===== src/rtl/fbound_pkg.sv =====
// Shared types and constants for the float-bound clip arbiter.
// SP-FP field widths, requester count and the controller state encoding.
package fbound_pkg;

    localparam int NREQ   = 4;
    localparam int SIGN_W = 1;
    localparam int EXP_W  = 8;
    localparam int MAN_W  = 23;
    localparam int FP_W   = SIGN_W + EXP_W + MAN_W;

    typedef enum logic [2:0] {
        IDLE,
        CFG_LO,
        CFG_HI,
        RUN,
        WAIT
    } state_t;

endpackage


===== src/rtl/fbound_rr_arb.sv =====
// Combinational 4-way round-robin pick.
// Search starts at the requester after ptr and wraps back to ptr last.
module fbound_rr_arb
    import fbound_pkg::*;
(
    input  logic [NREQ-1:0] req,
    input  logic [1:0]      ptr,
    output logic            gnt_valid,
    output logic [1:0]      gnt_idx
);

    logic [1:0] cand;

    always_comb begin
        gnt_valid = 1'b0;
        gnt_idx   = ptr;
        cand      = ptr;
        for (int k = 1; k <= NREQ; k++) begin
            cand = ptr + 2'(k);
            if (!gnt_valid && req[cand]) begin
                gnt_valid = 1'b1;
                gnt_idx   = cand;
            end
        end
    end

endmodule


===== src/rtl/fbound_arb.sv =====
// Arbitrates 4 requesters onto one external SP-FP bound clipper.
// Define FBOUND_ARB_STATS_EN to add the clip_cnt statistics output.
module fbound_arb
    import fbound_pkg::*;
#(
    parameter int NREQ = 4
) (
    input  logic              clk,
    input  logic              reset,
    input  logic              cfg_valid,
    input  logic [FP_W-1:0]   cfg_low,
    input  logic [FP_W-1:0]   cfg_high,
    output logic              cfg_done,
    input  logic [NREQ-1:0]   req,
    input  logic [NREQ*32-1:0] req_data,
    output logic [NREQ-1:0]   ack,
    output logic [FP_W-1:0]   res_data,
    output logic              res_in_bounds,
    output logic              busy,
    output logic [FP_W-1:0]   cl_din,
    output logic              cl_init,
    output logic              cl_start,
    input  logic [FP_W-1:0]   cl_dout,
    input  logic              cl_in_bounds,
    input  logic              cl_finished
`ifdef FBOUND_ARB_STATS_EN
    ,
    output logic [15:0]       clip_cnt
`endif
);

    state_t     state;
    logic       bnd_valid;
    logic [1:0] ptr;
    logic [1:0] win;
    logic       gnt_valid;
    logic [1:0] gnt_idx;

    fbound_rr_arb u_rr (
        .req       (req),
        .ptr       (ptr),
        .gnt_valid (gnt_valid),
        .gnt_idx   (gnt_idx)
    );

    always_ff @(posedge clk or negedge reset) begin
        if (!reset) begin
            state         <= IDLE;
            bnd_valid     <= 1'b0;
            ptr           <= 2'd3;
            win           <= 2'd0;
            cl_din        <= '0;
            cl_init       <= 1'b0;
            cl_start      <= 1'b0;
            ack           <= '0;
            res_data      <= '0;
            res_in_bounds <= 1'b0;
            cfg_done      <= 1'b0;
            busy          <= 1'b0;
`ifdef FBOUND_ARB_STATS_EN
            clip_cnt      <= '0;
`endif
        end else begin
            cl_init  <= 1'b0;
            cl_start <= 1'b0;
            ack      <= '0;
            cfg_done <= 1'b0;
            unique case (state)
                IDLE: begin
                    if (cfg_valid) begin
                        cl_din  <= cfg_low;
                        cl_init <= 1'b1;
                        state   <= CFG_LO;
                        busy    <= 1'b1;
                    end else if (bnd_valid && gnt_valid) begin
                        win      <= gnt_idx;
                        ptr      <= gnt_idx;
                        cl_din   <= req_data[{gnt_idx, 5'd0} +: FP_W];
                        cl_start <= 1'b1;
                        state    <= RUN;
                        busy     <= 1'b1;
                    end
                end
                CFG_LO: begin
                    cl_din <= cfg_high;
                    state  <= CFG_HI;
                end
                CFG_HI: begin
                    cfg_done  <= 1'b1;
                    bnd_valid <= 1'b1;
                    state     <= IDLE;
                    busy      <= 1'b0;
`ifdef FBOUND_ARB_STATS_EN
                    clip_cnt  <= '0;
`endif
                end
                RUN: begin
                    state <= WAIT;
                end
                WAIT: begin
                    // cl_din stays put: the clipper re-reads it when it finishes
                    if (cl_finished) begin
                        res_data      <= cl_dout;
                        res_in_bounds <= cl_in_bounds;
                        ack   <= {{(NREQ-1){1'b0}}, 1'b1} << win;
                        state <= IDLE;
                        busy  <= 1'b0;
`ifdef FBOUND_ARB_STATS_EN
                        if (!cl_in_bounds && clip_cnt != 16'hFFFF)
                            clip_cnt <= clip_cnt + 16'd1;
`endif
                    end
                end
                default: begin
                    state <= IDLE;
                    busy  <= 1'b0;
                end
            endcase
        end
    end

endmodule


===== config.mk =====
export PLATFORM = ihp-sg13g2
export DESIGN_NAME = fbound_arb
export DESIGN_NICKNAME = d
export VERILOG_FILES = /design/src/rtl/fbound_pkg.sv /design/src/rtl/fbound_rr_arb.sv /design/src/rtl/fbound_arb.sv
export SDC_FILE = /design/constraint.sdc
export NUM_CORES = 1
export LEC_CHECK = 0
export ABC_AREA = 1
export BUFFER_PORTS_ARGS = -buffer_cell sg13g2_buf_4
export CAP_MARGIN = 20
export CORE_MARGIN = 22
export CORE_UTILIZATION = 26
export DETAILED_ROUTE_END_ITERATION = 8
export SLEW_MARGIN = 20
export SYNTH_ARGS = -nofsm -noshare
export SYNTH_HDL_FRONTEND = slang
export SYNTH_SLANG_ARGS = --single-unit
export TNS_END_PERCENT = 100

===== constraint.sdc =====
create_clock -name clk -period 2.3 [get_ports clk]
set_input_delay 0.23 -clock clk [delete_from_list [all_inputs] [get_ports clk]]
set_output_delay 0.23 -clock clk [all_outputs]
set_load 0.02 [all_outputs]

==> qor.csv, run 1 <==
stage,metric,value,unit
synthesis,main area contributors after synthesis,"dfrbpq_1 (39%), nand3_1 (11%), nand2b_2 (8.5%)",
die,n_taps,0,
finish,FF+latch area,3970,sq um
detailed_routing,Antenna Nets Post-Route,0,
global_routing,overflow left after global routing,0,
place,Final HPWL DP,29900,um
sta,RSZ-0062 raised after global routing,no,
place,dpl cells,1034,
global_routing,initial antenna violation count,0,
worst_setup_path,cell mode on critical path,buf_1,
place,PortBufs,305,
finish,NumNets Final,1286,
detailed_routing,DRT iter0 DRCs,320,
clocking,H-Tree Depth,4,
sta,Slew @ Worst Pin,0.389,ns
worst_setup_path,crit-path max cell delay,0.29,ns
place,RePlAce Congestion,0.617,
clocking,CTS Hold Bufs,0,
finish,Non-Filler Instances,1066,
die,row count,52,
synthesis,Synth Area per Inst,14.7,sq um
die,full die area,58900,sq um
sta,max-fanout violation count,1,
worst_setup_path,data required time at the worst endpoint,2.48,ns
detailed_routing,first-pass iteration count of the detailed router,4,
synthesis,Syn Inst Count,699,
worst_setup_path,startpoint types,flop,
clocking,Clock Tree Root,buf_8,
worst_setup_path,Crit-path slowest cell,dfrbpq_1,
finish,FILL cells,2469,
global_routing,pin count of the biggest net entering global routing,17,
detailed_routing,DRC,0,
detailed_routing,Via density,5.49,
clocking,CTS max path bufs,2,
run,Max-cap violations,0,
finish,layout cell share with drive strength beyond 1,41.3,%
clocking,Post-CTS Setup Bufs,0,
sta,Max Fclk,509,MHz
worst_setup_path,CP Class,flop to flop,
sta,total negative slack,0,ns
synthesis,Synthesis Warnings,1,
sta,Final Critical Period,1.96,ns
die,die height,243,um
worst_setup_path,Critical Path AT,2.14,ns
sta,relative slew slack,84.5,%
status,status,"finished, violations left",
die,# IOs,306,
clocking,Num CTS Buffers,17,
detailed_routing,WL/cell,32.6,um
clocking,CTS tree,done,
die,initial core utilization,26.3,%
synthesis,Yosys cell types,30,
finish,multi-input logic area,5090,sq um
synthesis,Yosys top cell by area,dfrbpq_1,
die,area of the core,39000,sq um
detailed_routing,Metal2 WL,18000,um
clocking,Sink Count,81,
synthesis,sequential share of the synthesized area,38.7,%
clocking,clock slew seen by the registers of the worst setup and hold paths,0.03,ns
min_path,worst hold path class,input port to flop,
detailed_routing,Metal3 routed WL,16000,um
sta,skew final,0.00449,ns
sta,Finish-stage setup viols,0,
worst_setup_path,Worst R2R Setup Slack,0.34,ns
die,Die X,243,um
global_routing,vias in the first global route,6292,
synthesis,Synth Cell Area,10300,sq um
global_routing,Total GRT Usage,7.77,%
synthesis,post-synth top area share,38.7,%
synthesis,Main synth FF type,dfrbpq_1,
detailed_routing,Post-Route WL,34800,um
detailed_routing,routed wl Metal4,730,um
finish,# diodes,0,
global_routing,first-pass GRT wire length,49600,um
detailed_routing,overall via count from detail_route,5850,
sta,Final period util,85.4,%
synthesis,syn_nets,932,
status,failing checks,fanout limit,
sta,final hold vios,0,
worst_setup_path,CP Capture Type,flop,
worst_setup_path,crit-path cells,"buf_1, nand2_2, o21ai_1, nor2_1, inv_1, a21oi_2, xnor2_1, buf_1, buf_1, nand2b_1, nand3_1, nand3_1, nand2_1, a21oi_2",
worst_setup_path,worst-path fanout max,8,
synthesis,Yosys reg bits,81,
clocking,Worst-Skew Late Latency,0.30,ns
sta,Slew Limit Fails,0,
clocking,number of gates resized after cts,0,
finish,P&R area growth vs syn,50.3,%
sequential cells by signal, indices dropped and copies added (netlist names):
signal,cells
ack,4
bnd_valid,1
busy,1
cfg_done,1
cl_din,32
cl_init,1
cl_start,1
ptr,2
res_data,32
res_in_bounds,1
state,3
win,2
critical path, delay by kind of cell (launching register included):
| family | cells | cell delay (ns) |
|---|---|---|
| DFF | 1 | 0.29 |
| buffers and inverters | 4 | 0.57 |
| and+or+nand+nor | 6 | 0.49 |
| xor gates and xnor gates | 1 | 0.27 |
| AOI/OAI and AO/OA | 3 | 0.23 |
metrics by stage:
stage	area (sq um)	utilization [%]	worst slack, ns	hold slack, ns
final	15400	39.6	0.335	0.122
after global routing	15400	39.6	0.0542	0.0987
after CTS	15400	39.6	0.299	0.0878
after detailed placement	14600	37.4	0.307	0.291
after global placement	14600	37.4	0.362	0.287
after floorplan	10300	-	0.935	0.256
layer usage:
| layer | part of all wire [%] | vias to the layer above | global-route usage, % |
|---|---|---|---|
| Metal1 | - | 3071 | - |
| Metal2 | 52 | 2690 | 18.8 |
| Metal3 | 46 | 89 | 12.8 |
| Metal4 | 2.1 | 0 | 0.134 |
| Metal5 | 0 | - | 0 |
synth_stat cells, types with 19 or more instances:
cell      number
nand3_1      130
dfrbpq_1      81
inv_1         75
a21oi_1       70
nand2b_2      60
nand2_1       49
nor2_1        44
nand2b_1      38
mux2_1        33
a21oi_2       30
buf_2         21
buf_1         19
path summary, 6_finish.rpt:
kind,from,end,cells past startpoint
worst max-delay path,ptr[0],cl_din[16],14
worst min-delay path,cl_dout[7],res_data[7],2
worst max register to register,ptr[0],cl_din[16],14
worst min register to register,state[2],cfg_done,1
max in group asynchronous,reset,cl_din[9],4
min in group asynchronous,reset,res_data[8],1
cells in the final DEF (no fill, tap or decap), types with 2 or more instances in the layout:
cell type  synthesis  layout
a21o_1             3       3
a21oi_1           70      70
a21oi_2           30      30
buf_1             19      69
buf_16             8      16
buf_2             21       8
buf_4              2     307
buf_8              1       3
dfrbpq_1          81      81
inv_1             75      90
inv_2              2       2
mux2_1            33      33
nand2_1           49      49
nand2_2            9       9
nand2b_1          38      38
nand2b_2          60      60
nand3_1          130     130
nor2_1            44      44
nor2_2             2       2
nor3_1             7       7
o21ai_1            5       5
or2_1              2       2
kinds of logic (layout without fill, tap and decap cells):
family,count (synthesis),after routing,share of synthesized area (%)
AOI/OAI and AO/OA,108,108,11.2
muxes,33,33,5.84
DFF,81,81,38.7
buffers and inverters,130,497,11.7
and+or+nand+nor,345,345,32.3
xor gates and xnor gates,2,2,0.283
final cells by class:
class                      instances  share of cell area, %
clock inverter                    15                  0.529
sequential                        81                   25.7
inverter                          79                   2.93
timing repair buffer             386                   32.9
multi-input combinational        488                   33.0
clock buffer                      17                   4.86
Power of run 1 is left out: the tool's default activity adds up to more than one toggle a clock period on the data nets, which glitch-free logic cannot reach.
==> inputs of run 2 (changes only) <==
- SYNTH_HIERARCHICAL: default -> 1
- clock period: 2.3 -> 1.7 ns (I/O delays scaled with it)
==> run 2 against run 1 <==
Net effect: the flow still finishes with violations (fanout limit); non-clock buffer count grew 31; clock-buffer cell count is the same; wire length grew 3.5%; global-route usage grew 0.11 points; synthesized area shrank 0.58%; sequential share of layout area shrank 1.8 points; flip-flop and latch count is the same.
==> qor.csv, run 2 <==
stage,metric,value,unit,change
place,Final HPWL DP,31100,um,was 29900 um
worst_setup_path,Worst R2R Setup Slack,0.07,ns,was 0.34 ns
die,die height,242,um,was 243 um
worst_setup_path,data required time at the worst endpoint,1.87,ns,was 2.48 ns
synthesis,Synthesis Warnings,4,,was 1
synthesis,Main synth FF type,dfrbpq_1,,unchanged
clocking,clock slew seen by the registers of the worst setup and hold paths,0.03,ns,about the same
die,Die X,242,um,was 243 um
synthesis,post-synth top area share,38.9,%,was 38.7%
detailed_routing,Via density,5.20,,was 5.49
clocking,Clock Tree Root,buf_8,,unchanged
global_routing,Total GRT Usage,7.89,%,was 7.77%
sta,final hold slack,0.0690,ns,was 0.122 ns
sta,RSZ-0062 raised after global routing,yes,,was no
synthesis,sequential share of the synthesized area,38.9,%,was 38.7%
detailed_routing,Metal2 WL,19900,um,was 18000 um
global_routing,vias in the first global route,6512,,was 6292
sta,Final Critical Period,1.63,ns,was 1.96 ns
die,full die area,58600,sq um,was 58900 sq um
detailed_routing,routed wl Metal4,1080,um,was 730 um
die,area of the core,38900,sq um,was 39000 sq um
synthesis,Yosys reg bits,81,,unchanged
worst_setup_path,worst r2r dst,cl_din[15],,was cl_din[16]
synthesis,Syn Inst Count,807,,was 699
clocking,H-Tree Depth,4,,unchanged
die,row count,52,,unchanged
place,RePlAce Congestion,0.570,,was 0.617
sta,max-fanout violation count,1,,unchanged
detailed_routing,overall via count from detail_route,6272,,was 5850
sta,Max Fclk,613,MHz,was 509 MHz
min_path,hold wc startpoint,cl_dout[30],,was cl_dout[7]
worst_setup_path,startpoint types,flop,,unchanged
worst_setup_path,reg-to-reg critical path startpoint,ptr[0],,unchanged
synthesis,Synth Area per Inst,12.6,sq um,was 14.7 sq um
worst_setup_path,Critical Path AT,1.80,ns,was 2.14 ns
worst_setup_path,crit-path cells,"inv_8, inv_8, nand2_2, nand2_2, nand2_2, nand3_1, nand3_1, nand2_2, buf_8, buf_16, buf_8, buf_1, nand2_2, nand2_2, nand2_1, nand3_1, nand2_2, a21oi_2",,"was buf_1, nand2_2, o21ai_1, nor2_1, inv_1, a21oi_2, xnor2_1, buf_1, buf_1, nand2b_1, nand3_1, nand3_1, nand2_1, a21oi_2"
finish,Top Registers,"cl_din: 32 flops, res_data: 32 flops, ack: 4 flops",,unchanged
detailed_routing,DRT iter0 DRCs,320,,unchanged
finish,# diodes,0,,unchanged
finish,"leading cell type in the layout, fill and taps excluded",buf_4,,unchanged
sta,Slew Limit Fails,0,,unchanged
finish,P&R area growth vs syn,62.7,%,was 50.3%
worst_setup_path,crit-path max cell delay,0.20,ns,was 0.29 ns
synthesis,syn_nets,1040,,was 932
sta,Slew @ Worst Pin,0.354,ns,was 0.389 ns
worst_setup_path,worst-path fanout max,8,,unchanged
worst_setup_path,Reg2Reg Depth,18,,was 14
clocking,Num CTS Buffers,17,,unchanged
sta,Finish-stage setup viols,0,,unchanged
clocking,CTS tree,done,,unchanged
finish,highest-count cells in the layout ignoring fill and taps,"buf_4 (313), nand2_1 (185), nand2_2 (103), inv_1 (83), dfrbpq_1 (80)",,"was buf_4 (307), nand3_1 (130), inv_1 (90), dfrbpq_1 (81), a21oi_1 (70)"
sta,relative slew slack,85.9,%,was 84.5%
synthesis,main area contributors after synthesis,"dfrbpq_1 (39%), nand2_1 (18%), mux2_1 (5.9%)",,"was dfrbpq_1 (39%), nand3_1 (11%), nand2b_2 (8.5%)"
die,initial core utilization,26.2,%,was 26.3%
worst_setup_path,CP Capture Type,flop,,unchanged
worst_setup_path,CP Class,flop to flop,,unchanged
global_routing,initial antenna violation count,0,,unchanged
sta,Final period util,95.9,%,was 85.4%
synthesis,Synth Cell Area,10200,sq um,was 10300 sq um
run,Max-cap violations,0,,unchanged
global_routing,overflow left after global routing,0,,unchanged
die,# IOs,306,,unchanged
min_path,worst hold path cell count,2,,unchanged
synthesis,Yosys top cell by area,dfrbpq_1,,unchanged
sta,skew final,0.00681,ns,was 0.00449 ns
detailed_routing,WL/cell,29.8,um,was 32.6 um
synthesis,synth cell count leaders,"nand2_1 (259), dfrbpq_1 (81), inv_1 (71)",,"was nand3_1 (130), dfrbpq_1 (81), inv_1 (75)"
clocking,CTS max path bufs,2,,unchanged
detailed_routing,first-pass iteration count of the detailed router,4,,unchanged
worst_setup_path,Crit-path slowest cell,dfrbpq_2,,was dfrbpq_1
detailed_routing,Antenna Nets Post-Route,0,,unchanged
global_routing,first-pass GRT wire length,50300,um,was 49600 um
status,status,"finished, violations left",,unchanged
status,failing checks,fanout limit,,unchanged
finish,NumNets Final,1427,,was 1286
clocking,Sink Count,81,,unchanged
place,PortBufs,305,,unchanged
worst_setup_path,cell mode on critical path,nand2_2,,was buf_1
global_routing,pin count of the biggest net entering global routing,17,,unchanged
synthesis,top-count cell post-synth,nand2_1,,was nand3_1
die,n_taps,0,,unchanged
detailed_routing,Metal3 routed WL,15000,um,was 16000 um
detailed_routing,Post-Route WL,36000,um,was 34800 um
sta,final hold vios,0,,unchanged
min_path,worst hold path class,input port to flop,,unchanged
detailed_routing,DRC,0,,unchanged
finish,layout cell share with drive strength beyond 1,41.8,%,was 41.3%
min_path,worst hold endpoint,res_data[30],,was res_data[7]
clocking,Worst-Skew Late Latency,0.29,ns,was 0.30 ns
synthesis,Yosys cell types,23,,was 30
-- run 2: changes by cell type in the layout (fill, tap and decap cells not counted), sizes merged, moves of 3 or more --
cell	change
nand2	+230
nand3	-92
nand2b	-65
a21oi	-56
nor2b	+43
nor3	+32
buf	+31
nor2	+28
a21o	-3
inv	-3
-- run 2: worst max-delay path, delay by kind of cell, from the launching register on --
| family | cells | cell delay [ns] |
|---|---|---|
| AOI/OAI and AO/OA | 1 | 0.05 |
| and+or+nand+nor | 11 | 0.81 |
| DFF | 1 | 0.20 |
| buffers and inverters | 6 | 0.42 |
-- run 2: per-layer routing --
metal / GRT usage [%] / vias up / share of wire, %
Metal1: - / 3345 / -
Metal4: 0.404 / 2 / 3.0
Metal2: 20.2 / 2811 / 55
Metal3: 11.9 / 114 / 42
Metal5: 0 / - / 0.017
-- run 2: kinds of logic (layout without fill, tap and decap cells) --
family	Yosys count	in the layout	synth area share, %
mux	33	33	5.87
buf+inv	125	525	9.84
simple gates	518	518	40.9
compound gates	49	49	4.36
xor+xnor	1	1	0.142
flops	81	81	38.9
-- run 2: timing repair --
item / 4_1_cts / 5_1_grt
endpoints found under the setup margin: 32 / 32
setup buffers: 2 / 12
hold buffers: 0 / 0
pin swaps: 0 / 42
gates resized for setup: 6 / 135
-- run 2: how the worst max path moves through the flow --
stage / start / endpoint / slack [ns] / cells past startpoint
finish: ptr[0] / cl_din[15] / 0.07 / 18
floorplan: ptr[0] / cl_din[22] / 0.26 / 18
detailed placement: ptr[0] / cl_din[14] / -0.36 / 19
global route: ptr[0] / cl_din[15] / -0.05 / 18
CTS: ptr[0] / cl_din[15] / 0.02 / 18
global placement: ptr[0] / cl_din[4] / -0.05 / 17
-- run 2: cell type report --
cell class,instances,area [sq um]
multi-input combinational,601,5580
fill,2479,22300
clock inverter,15,81.6
inverter,76,461
clock buffer,17,749
sequential,81,3970
timing repair buffer,417,5750
-- run 2: per-stage QoR --
step	instance area, sq um	setup WS (ns)	utilization (%)	std cells	setup TNS (ns)
6_report	16600	0.0697	42.7	1207	0
5_1_grt	16600	-0.0506	42.7	1207	-0.897
4_1_cts	15800	0.0234	40.8	1195	0
3_5_place_dp	15000	-0.357	38.6	1162	-3.48
3_3_place_gp	15000	-0.0507	38.5	1160	-0.241
2_1_floorplan	10200	0.255	-	807	0
Power of run 2 is left out for the same reason.
